==> src/rtl/stream_stats_dpcp.sv <==
// Per-block statistic (sum, sum of |x|, max, min) over COUNT signed samples.
// Result registered on the last accept; valid the next cycle, held until result_ready.
module stream_stats_dpcp #(
  parameter  int WIDTH = 8,
  parameter  int COUNT = 8,
  localparam int CNTW  = $clog2(COUNT),
  localparam int ACCW  = WIDTH + CNTW + 1
) (
  input  logic                   clk,
  input  logic                   reset,
  input  logic                   start,
  input  logic [1:0]             mode,
  input  logic signed [WIDTH-1:0] datain,
  input  logic                   datain_valid,
  output logic                   datain_ready,
  output logic signed [ACCW-1:0] result,
  output logic                   result_valid,
  input  logic                   result_ready,
  output logic                   busy
);

  typedef enum logic [1:0] {S_IDLE, S_LOAD, S_DONE} state_t;

  localparam logic [CNTW:0] LAST_IDX = (CNTW+1)'(COUNT - 1);

  state_t                 state_q;
  logic [1:0]             mode_q;
  logic [CNTW:0]          cnt_q;
  logic signed [ACCW-1:0] acc_q, acc_d;
  logic signed [ACCW-1:0] result_q;
  logic                   ready_q, valid_q, busy_q;

  logic                   accept;
  logic signed [WIDTH:0]  x_ext, x_abs;
  logic signed [ACCW-1:0] x_acc, abs_acc, term;

  assign accept = ready_q && datain_valid;

  // |x| at WIDTH+1 bits keeps |-2^(WIDTH-1)| exact; it is non-negative so zero-extend.
  always_comb begin
    x_ext   = {datain[WIDTH-1], datain};
    x_abs   = x_ext[WIDTH] ? -x_ext : x_ext;
    x_acc   = {{(ACCW-WIDTH){datain[WIDTH-1]}}, datain};
    abs_acc = {{(ACCW-WIDTH-1){1'b0}}, x_abs};
    term    = (mode_q == 2'd1) ? abs_acc : x_acc;
    acc_d   = acc_q;
    if (cnt_q == '0) begin
      acc_d = term;
    end else begin
      case (mode_q)
        2'd0, 2'd1: acc_d = acc_q + term;
        2'd2:       acc_d = (x_acc > acc_q) ? x_acc : acc_q;
        default:    acc_d = (x_acc < acc_q) ? x_acc : acc_q;
      endcase
    end
  end

  always_ff @(posedge clk or negedge reset) begin
    if (!reset) begin
      state_q  <= S_IDLE;
      mode_q   <= 2'd0;
      cnt_q    <= '0;
      acc_q    <= '0;
      result_q <= '0;
      ready_q  <= 1'b0;
      valid_q  <= 1'b0;
      busy_q   <= 1'b0;
    end else begin
      case (state_q)
        S_IDLE: begin
          if (start) begin
            mode_q  <= mode;
            cnt_q   <= '0;
            state_q <= S_LOAD;
            ready_q <= 1'b1;
            busy_q  <= 1'b1;
          end
        end
        S_LOAD: begin
          if (accept) begin
            acc_q <= acc_d;
            cnt_q <= cnt_q + 1'b1;
            if (cnt_q == LAST_IDX) begin
              result_q <= acc_d;
              state_q  <= S_DONE;
              ready_q  <= 1'b0;
              valid_q  <= 1'b1;
            end
          end
        end
        S_DONE: begin
          if (result_ready) begin
            state_q <= S_IDLE;
            valid_q <= 1'b0;
            busy_q  <= 1'b0;
          end
        end
        default: begin
          state_q <= S_IDLE;
          ready_q <= 1'b0;
          valid_q <= 1'b0;
          busy_q  <= 1'b0;
        end
      endcase
    end
  end

  assign datain_ready = ready_q;
  assign result_valid = valid_q;
  assign result       = result_q;
  assign busy         = busy_q;

endmodule

==> config.mk <==
export PLATFORM = asap7
export DESIGN_NAME = stream_stats_dpcp
export DESIGN_NICKNAME = d
export VERILOG_FILES = /design/src/rtl/stream_stats_dpcp.sv
export SDC_FILE = /design/constraint.sdc
export NUM_CORES = 1
export LEC_CHECK = 0
export BUFFER_PORTS_ARGS = -buffer_cell BUFx2_ASAP7_75t_R
export CAP_MARGIN = 40
export CORE_ASPECT_RATIO = 0.5
export CORE_MARGIN = 1
export CORE_UTILIZATION = 35
export CORNER = TC
export CTS_BUF_LIST = BUFx8_ASAP7_75t_R BUFx16f_ASAP7_75t_R
export CTS_CLUSTER_DIAMETER = 10
export DETAILED_ROUTE_END_ITERATION = 10
export PLACE_DENSITY_LB_ADDON = 0.15
export SKIP_CTS_REPAIR_TIMING = 1
export SLEW_MARGIN = 20
export SYNTH_ARGS = -nofsm -noshare
export SYNTH_HDL_FRONTEND = slang
export SYNTH_SLANG_ARGS = --single-unit
==> constraint.sdc <==
# times in ps, capacitances in fF
create_clock -name clk -period 470 [get_ports clk]
set_input_delay 94 -clock clk [delete_from_list [all_inputs] [get_ports clk]]
set_output_delay 94 -clock clk [all_outputs]
set_load 3 [all_outputs]
==> metrics.txt, run 1 <==
P per Cell Area=17,100 nW/um^2; vias per cell=7.33; hold_sp=result[1]; Mapped Area=48.6 sq um; area of the multi-input gates=around 30 sq um; critical path endpoint category=register; fmax=2090 MHz; Total Routed Length=approximately 1.2 mm; Max Clock Skew=2.64 ps; core footprint=135 sq um; Placement Setup Slack=-49.5 ps; largest net degree at the start of global routing=36; total power=0.000993 W; H-tree depth=2; Req. time, crit path=roughly 500 ps; final setup margin=-8.48 ps; Placed Area=56.7 sq um; CP Cell Sequence=INVx2, AND4x1, XNOR2x2, FAx1, FAx1, MAJx2, MAJx2, OA211x2, OA211x2, OR4x1, AO221x1, OA21x2; Final TNS setup=-16.5 ps; leading post-synthesis cells by cell area=DFFASRHQNx1, AO21x1, NAND2x1; hold path depth=1; Post-synth ARST share=100%; sequential element share of the synthesized area=27.3%; dominant synthesized flop cell=DFFASRHQNx1; synth cell count leaders=INVx1, AO21x1, DFFASRHQNx1; n_diodes=0; Worst path max stage delay=65 ps; Sw Share=43.9%; # clock sinks=35; family with the most delay on the worst path=adder cells; Synth top area share=between 20% and 30%; Switching Power=0.000436 W; Crit path buffers/inverters=1; share of cells above drive strength 1=a little under two fifths; CP Class=reg2reg; CTS Buf Count=5; fin crit share=102%; Worst R2R Start=mode_q[0]; YS warnings=1; die area=193 sq um; Hold Path End=result[1]; Reg area=13.3 sq um; Final #Nets=510; mean routed wirelength per cell=2.22 microns; vias=4,061; Reg2Reg Capture Point=result[9]; maximum vdd drop=just over 3 mV; Die H=approximately 10 microns; Slew headroom=49.9%; sequential power share=approximately a fifth; violated checks=negative setup slack; CTS tree=built; GRT Total Usage=7.90%; antenna-violating nets left=0; Initial DRC Count=92; Clock power frac=8.3%; #FFs+latches synth=35; global-route wire length before repair=1.92 mm; Max Cap Violations=0; Overflow after GRT=0; DRT Pass-1 Iters=4; DRC=0; number of port buffers=29; Design Area, Final=approximately 58 sq um; Netlist cell types=41; Clock Tree Buf Depth=2; Lkg Pwr=42.2 nW; Fin. Hold Viols=0; critical path arrival=521 ps; Starting Density=36.1%; combinational share of power=~72%; root buf cell=BUFx8; status=complete, but fails checks; IO Count=30; Reg2Reg Depth=12; slowest CP cell=DFFASRHQNx1; setup slack, reg-to-reg=-8 ps; # rows=30; top cell type by total area after synthesis=DFFASRHQNx1; Mapped Cells=394; type of the tightest min-delay check=reg2reg; Worst Path Max Fanout=3; post-synthesis area per instance=0.123 sq um; number of fill cells in the layout=739; Die W=around 19 microns; setup repair after global routing missed its margin=yes; Worst-Skew Late Latency=just under 50 ps; P_int=approximately 0.00056 W; most frequent cell after synthesis=INVx1; final worst path period need=478 ps; Layout area overhead=19.3%; Final setup viols=3; final-report max-slew violation count=0; clk slew on worst S/H paths=17 ps; Worst-Margin Slew=~160 ps; startpoint types=register; Finished Core Util=43.1%; routability-driven placement congestion ratio=roughly 0.57; number of global-route vias before repair=~3,600; DP Wirelength=923 microns
==> cells by family after synthesis <==
| logic type | count (synthesis) | share of synthesized area [%] |
|---|---|---|
| buffers and inverters | 74 | 9.48 |
| AO/OA/AOI/OAI | 116 | 27.3 |
| other | 1 | 0.0900 |
| adder cells (fa/ha/maj) | 10 | 3.00 |
| XOR/XNOR | 19 | 6.33 |
| AND/OR/NAND/NOR | 139 | 26.5 |
| flip-flops | 35 | 27.3 |
==> per-layer routing <==
layer	wire length, microns	up-vias	part of all wire [%]	track usage [%]
M7	0	-	0	0
M5	17	0	1.4	1.46
M1	-	1531	-	-
M3	523	218	43	13.4
M4	110	22	9.0	2.26
M6	0	0	0	0
M2	577	2290	47	21.6
==> power by group through the flow <==
| stage | Combinational, W | Clock, W | Sequential, W |
|---|---|---|---|
| detailed placement | 0.000710 | 0 | 0.000196 |
| floorplan | 0.000578 | 0 | 0.000181 |
| CTS | 0.000713 | 0.0000838 | 0.000194 |
| finish | 0.000717 | 0.0000825 | 0.000193 |
| global placement | 0.000712 | 0 | 0.000196 |
| global route | 0.000749 | 0.0000858 | 0.000197 |
==> registers in the layout (all words and copies together) (netlist names) <==
name,cells
acc_q,12
result,12
cnt_q,4
mode_q,2
state_q,2
busy,1
datain_ready,1
result_valid,1
==> placed cells by master, fill, tap and decap left out, types with 19 or more instances in the layout <==
| master | n |
|---|---|
| TIEHIx1 | 35 |
| BUFx3 | 61 |
| NOR2x1 | 23 |
| OA21x2 | 19 |
| AO21x1 | 36 |
| NAND2x1 | 31 |
| BUFx2 | 29 |
| DFFASRHQNx1 | 35 |
| INVx1 | 39 |
| OR3x1 | 19 |
==> worst reg2reg max path: stages (launching register included) <==
cell and delay, ps:
DFFASRHQNx1 65, INVx2 16, AND4x1 33, XNOR2x2 40, FAx1 34, FAx1 40
MAJx2 38, MAJx2 31, OA211x2 38, OA211x2 39, OR4x1 35, AO221x1 36
OA21x2 27
==> how the worst max path moves through the flow <==
stage	from	end	slack (ps)	cells past startpoint
after global routing	mode_q[0]	result[9]	-20	12
after CTS	mode_q[0]	acc_q[11]	-19	13
after floorplan	datain[7]	acc_q[9]	-37	12
after detailed placement	datain[7]	acc_q[11]	-49	13
final	mode_q[0]	result[9]	-8	12
after global placement	datain[7]	acc_q[11]	-49	13
==> layout make-up <==
class,instances,share of cell area (%)
Clock buffer,6,1.81
Clock inverter,2,0.327
Inverter,40,3.04
Multi-Input combinational cell,284,52.9
Sequential cell,35,22.9
Tap cell,60,3.02
Tie cell,35,2.64
Timing Repair Buffer,92,13.3
==> per-stage QoR <==
stage,hold slack [ps],cells
after global routing,58.9,554
after global placement,56.6,545
after CTS,56.8,553
final,56.8,554
after floorplan,55.2,428
after detailed placement,57.3,545
(Power assumes the default switching activity.)
==> run 2, diff against run 1 <==
==> constraint.sdc (replaced) <==
# times in ps, capacitances in fF
create_clock -name clk -period 470 [get_ports clk]
set_input_delay 70.5 -clock clk [delete_from_list [all_inputs] [get_ports clk]]
set_output_delay 70.5 -clock clk [all_outputs]
set_load 3 [all_outputs]
==> run 2 against run 1 <==
  * The flow still finishes with violations (negative setup slack)
  * Non-clock buffer count shrank 6
  * Fmax grew 1.1%
  * Clock power barely moved
  * Hold slack worse by 15 ps
  * Sequential power about the same
  * Sequential share of layout area rose by 0.15 points
  * Die area is the same
  * Sequential cell count is the same
  * Largest cell class unchanged
==> metrics.txt, run 2 (same netlist as run 1, synthesis figures left out) <==
Reg area=13.3 sq um (unchanged); P per Cell Area=17,100 nW/um^2 (about the same); GRT Total Usage=7.57% (-0.33 points); vias=4,027 (-0.84%); Max Cap Violations=0 (unchanged); maximum vdd drop=3.76 mV (+22%); critical path arrival=516 ps (-6 ps); routability-driven placement congestion ratio=0.592 (+3.1%); clk slew on worst S/H paths=16 ps (about the same); Worst path max stage delay=72 ps (+7 ps); n_diodes=0 (unchanged); setup repair after global routing missed its margin=yes; H-tree depth=2 (unchanged); CP Class=reg2reg; startpoint types=register; IO Count=30 (unchanged); area of the multi-input gates=30.7 sq um (unchanged); Starting Density=36.1% (unchanged); Hold Slack=42.2 ps (-14.7 ps); DP Wirelength=897 microns (-2.9%); fmax=2110 MHz (+1.1%); vias per cell=7.35 (+0.25%); Req. time, crit path=513 ps (about the same); Final #Nets=504 (-1.2%); # clock sinks=35 (unchanged); share of cells above drive strength 1=36.1% (-0.78 points); Final setup viols=2 (-1); hold path depth=2 (+1); hold_sp=mode[1]; DRT Pass-1 Iters=4 (unchanged); slowest CP cell=DFFASRHQNx1; antenna-violating nets left=0 (unchanged); final worst path period need=473 ps (-5.19 ps); fin crit share=101% (-1.1 points); mean routed wirelength per cell=2.19 microns (-1.4%); total power=0.000987 W (-0.59%); Initial DRC Count=68 (-26%); Die W=18.7 microns (unchanged); setup slack, reg-to-reg=-3 ps (+5 ps); Final TNS setup=-6.53 ps (+10.0 ps); root buf cell=BUFx8; Lkg Pwr=41.6 nW (-1.3%); Clock Tree Buf Depth=2 (unchanged); CTS tree=built; Worst-Margin Slew=164 ps (+3.68 ps); DRC=0 (unchanged); Slew headroom=48.8% (-1.1 points); Layout area overhead=18.5%; Reg2Reg Capture Point=acc_q[9]; final-report max-slew violation count=0 (unchanged); Worst Path Max Fanout=3 (unchanged); number of global-route vias before repair=3,511 (-1.6%); global-route wire length before repair=1.85 mm (-3.7%); violated checks=negative setup slack; Max Clock Skew=2.28 ps (-0.359 ps); Die H=10.3 microns (unchanged); critical path endpoint category=register; type of the tightest min-delay check=in2reg; number of port buffers=29 (unchanged); Hold Path End=mode_q[1]; most common cell after layout, fill and taps aside=BUFx3; Worst R2R Start=mode_q[0]; Total Routed Length=1.20 mm (-2.4%); CTS Buf Count=5 (unchanged); core footprint=135 sq um (unchanged); Overflow after GRT=0 (unchanged); Reg2Reg Depth=12 (unchanged); # rows=30 (unchanged); most frequent cells in the layout=BUFx3, INVx1, AO21x1; die area=193 sq um (unchanged); CP Cell Sequence=INVx4, AND4x1, XNOR2x2, FAx1, FAx1, MAJx2, MAJx2, OA211x2, OA211x2, OR4x1, AO221x1, OA21x2; status=complete, but fails checks; Fin. Hold Viols=0 (unchanged); Worst-Skew Late Latency=48 ps (about the same); final setup margin=-3.29 ps (+5.19 ps); number of fill cells in the layout=730 (-1.2%); largest net degree at the start of global routing=36 (unchanged)
-- run 2: changes by cell type in the layout (fill, tap and decap cells not counted) --
| cell | change |
|---|---|
| BUFx3 | -8 |
| BUFx6f | +2 |
| INVx4 | +1 |
| INVx2 | -1 |
-- run 2: metal layers --
metal,share of wire [%],GRT usage (%),up-vias,routed length [microns]
M3,42,12.6,216,503
M4,8.8,1.60,22,105
M5,1.6,1.39,0,19
M1,-,-,1519,-
M2,48,21.5,2270,570
M6,0,0,0,0
M7,0,0,-,0
-- run 2: report_power, final --
part	internal, W	leakage [nW]	switching (W)
registers	0.000152	6.27	0.0000389
logic	0.000357	33.7	0.000357
clock network	0.0000458	1.66	0.0000366
total	0.000555	41.6	0.000433
-- run 2: metrics by stage --
| step | setup WS, ps | area (sq um) | std cells | utilization [%] |
|---|---|---|---|---|
| floorplan | -25.4 | 50.2 | 428 | - |
| global placement | -22.2 | 56.0 | 536 | 41.6 |
| detailed placement | -23.2 | 56.0 | 536 | 41.6 |
| CTS | -16.8 | 57.3 | 544 | 42.5 |
| global route | -12.7 | 57.6 | 548 | 42.8 |
| finish | -3.29 | 57.6 | 548 | 42.8 |
-- run 2: worst max-delay path by stage --
stage / from / depth (start not counted) / slack, ps / endpoint
floorplan: mode_q[1] / 12 / -25 / acc_q[9]
global placement: datain[7] / 13 / -22 / acc_q[11]
detailed placement: datain[7] / 13 / -23 / acc_q[11]
CTS: mode_q[0] / 13 / -17 / acc_q[11]
global route: mode_q[0] / 12 / -13 / acc_q[9]
finish: mode_q[0] / 12 / -3 / acc_q[9]
-- run 2: cell type report --
class,instances,area share [%]
Inverter,40,3.11
Tie cell,35,2.66
Timing Repair Buffer,86,12.7
Clock inverter,2,0.329
Tap cell,60,3.04
Sequential cell,35,23.0
Clock buffer,6,1.82
Multi-Input combinational cell,284,53.3
-- run 2: critical path: cells and delay by family, from the launching register on --
kind / cells / cell delay (ps)
XOR/XNOR: 1 / 41
AO/OA/AOI/OAI: 4 / 140
AND/OR/NAND/NOR: 2 / 65
adder cells (fa/ha/maj): 4 / 135
flip-flops: 1 / 72
buffers and inverters: 1 / 12
==> run 3, diff against run 2 <==
--- a/config.mk
+++ b/config.mk
@@ -14,6 +14,7 @@
 export CTS_BUF_LIST = BUFx8_ASAP7_75t_R BUFx16f_ASAP7_75t_R
 export CTS_CLUSTER_DIAMETER = 10
 export DETAILED_ROUTE_END_ITERATION = 10
+export MAX_ROUTING_LAYER = M5
 export PLACE_DENSITY_LB_ADDON = 0.15
 export SKIP_CTS_REPAIR_TIMING = 1
 export SLEW_MARGIN = 20
==> run 3 against run 2 <==
  * The flow still finishes with violations (negative setup slack)
  * Setup slack improved by 0.31 ps
  * Count of clock-buffer cells in the layout unchanged
  * First-iteration DRC count grew 26%
  * Critical path type unchanged
  * Highest routed layer unchanged
==> metrics.txt, run 3 (same netlist as run 1, synthesis figures left out) <==
Fin. Hold Viols=0 (unchanged); Final setup viols=4 (+2); IO Count=30 (unchanged); fin cells=545 (-0.55%); type of the tightest min-delay check=in2reg; global-route wire length before repair=1.88 mm (+1.5%); largest net degree at the start of global routing=36 (unchanged); Overflow after GRT=0 (unchanged); final-report max-slew violation count=0 (unchanged); Req. time, crit path=513 ps (about the same); Die W=18.7 microns (unchanged); hold path depth=2 (unchanged); Die H=10.3 microns (unchanged); number of global-route vias before repair=3,532 (+0.60%); die area=193 sq um (unchanged); most frequent cells in the layout=BUFx3, INVx1, AO21x1; n_diodes=0 (unchanged); Clock Tree Buf Depth=2 (unchanged); antenna-violating nets left=0 (unchanged); most common cell after layout, fill and taps aside=BUFx3; GRT Total Usage=10.0% (+2.5 points); mean routed wirelength per cell=2.23 microns (+1.7%); CTS Buf Count=5 (unchanged); Max Clock Skew=2.35 ps (+0.0653 ps); violated checks=negative setup slack; Initial DRC Count=86 (+26%); Reg2Reg Depth=12 (unchanged); Lkg Pwr=41.3 nW (-0.87%); maximum vdd drop=3.15 mV (-16%); M2 Wirelength=582 microns (+2.1%); Worst-Skew Late Latency=49 ps (about the same); DRC=0 (unchanged); final setup margin=-2.98 ps (+0.308 ps); status=complete, but fails checks; H-tree depth=2 (unchanged); vias per cell=7.28 (-0.90%); placed insts=536 (unchanged); vias=3,969 (-1.4%); routability-driven placement congestion ratio=0.629 (+6.3%); P per Cell Area=17,100 nW/um^2 (-0.17%); # clock sinks=35 (unchanged); Max Cap Violations=0 (unchanged); Worst-Margin Slew=160 ps (-4.03 ps); root buf cell=BUFx8; startpoint types=register; core footprint=135 sq um (unchanged); # rows=30 (unchanged); clk slew on worst S/H paths=16 ps (about the same); critical path arrival=516 ps (about the same); fin crit share=101% (about the same); critical path endpoint category=register; Final #Nets=501 (-0.60%); number of port buffers=29 (unchanged); CTS tree=built; WL M3=520 microns (+3.4%); Starting Density=36.1% (unchanged); share of cells above drive strength 1=35.7% (-0.40 points); CP Class=reg2reg; final worst path period need=473 ps (-0.308 ps); fmax=2110 MHz (about the same); Total Routed Length=1.21 mm (+1.2%); Worst Path Max Fanout=3 (unchanged); Slew headroom=50.0% (+1.3 points); DP Wirelength=903 microns (+0.75%); Layout area overhead=18.0%; setup repair after global routing missed its margin=yes; Final TNS setup=-8.88 ps (-2.35 ps); DRT Pass-1 Iters=3 (-1); Placement Setup Slack=-23.6 ps (-0.378 ps); M4 wire len=93 microns (-11%)
==> run 3: cell types whose count changed in the layout (fill, tap and decap cells not counted) <==
cell	delta
BUFx4f	+1
BUFx3	-4
==> run 3: worst paths after layout <==
| check | startpoint | end | slack (ps) |
|---|---|---|---|
| setup reg to reg | mode_q[0] | result[9] | -3 |
| hold reg to reg | result[10] | result[10] | 56 |
| setup / recovery | mode_q[0] | result[9] | -3 |
| max in group asynchronous | reset | acc_q[3] | 387 |
| hold / removal | mode[1] | mode_q[1] | 42 |
| min in group asynchronous | reset | datain_ready | 48 |
==> run 3: power breakdown <==
group          internal, W  leakage (nW)   total, W  switching [W]
Clock            0.0000458          1.66  0.0000819      0.0000362
Sequential        0.000152          6.27   0.000191      0.0000393
Combinational     0.000353          33.3   0.000709       0.000356
Total             0.000550          41.3   0.000982       0.000432
==> run 3: area by class of cell <==
class | count | area (sq um)
well taps | 60 | 1.75
inverters | 40 | 1.79
fillers | 713 | 77.3
repair buffers | 83 | 7.10
tie cells | 35 | 1.53
clock buffers | 6 | 1.05
flip-flops and latches | 35 | 13.3
clock inverters | 2 | 0.190
multi-input cells | 284 | 30.7
==> run 3: worst max-delay path, stage by stage (launching register included) <==
cell and delay [ps]:
DFFASRHQNx1 73, INVx4 12, AND4x1 30, XNOR2x2 41, FAx1 35, FAx1 36
MAJx2 36, MAJx2 28, OA211x2 37, OA211x2 40, OR4x1 35, AO221x1 35
OA21x2 26
==> run 3: through the flow <==
step           area [sq um]  hold WS (ps)  util [%]  power (W)
5_1_grt                57.4          41.3      42.6    0.00102
3_3_place_gp           56.0          56.6      41.6   0.000897
6_report               57.4          42.1      42.6   0.000982
2_1_floorplan          50.2          49.3         -   0.000761
4_1_cts                57.3          40.9      42.5   0.000980
3_5_place_dp           56.0          57.0      41.6   0.000896
==> run 3: layer usage <==
| layer | vias up | share of wire (%) | global-route usage [%] |
|---|---|---|---|
| M7 | - | 0 | - |
| M6 | 0 | 0 | - |
| M5 | 0 | 1.4 | 1.54 |
| M4 | 20 | 7.7 | 1.82 |
| M3 | 181 | 43 | 12.9 |
| M2 | 2255 | 48 | 21.5 |
| M1 | 1513 | - | - |
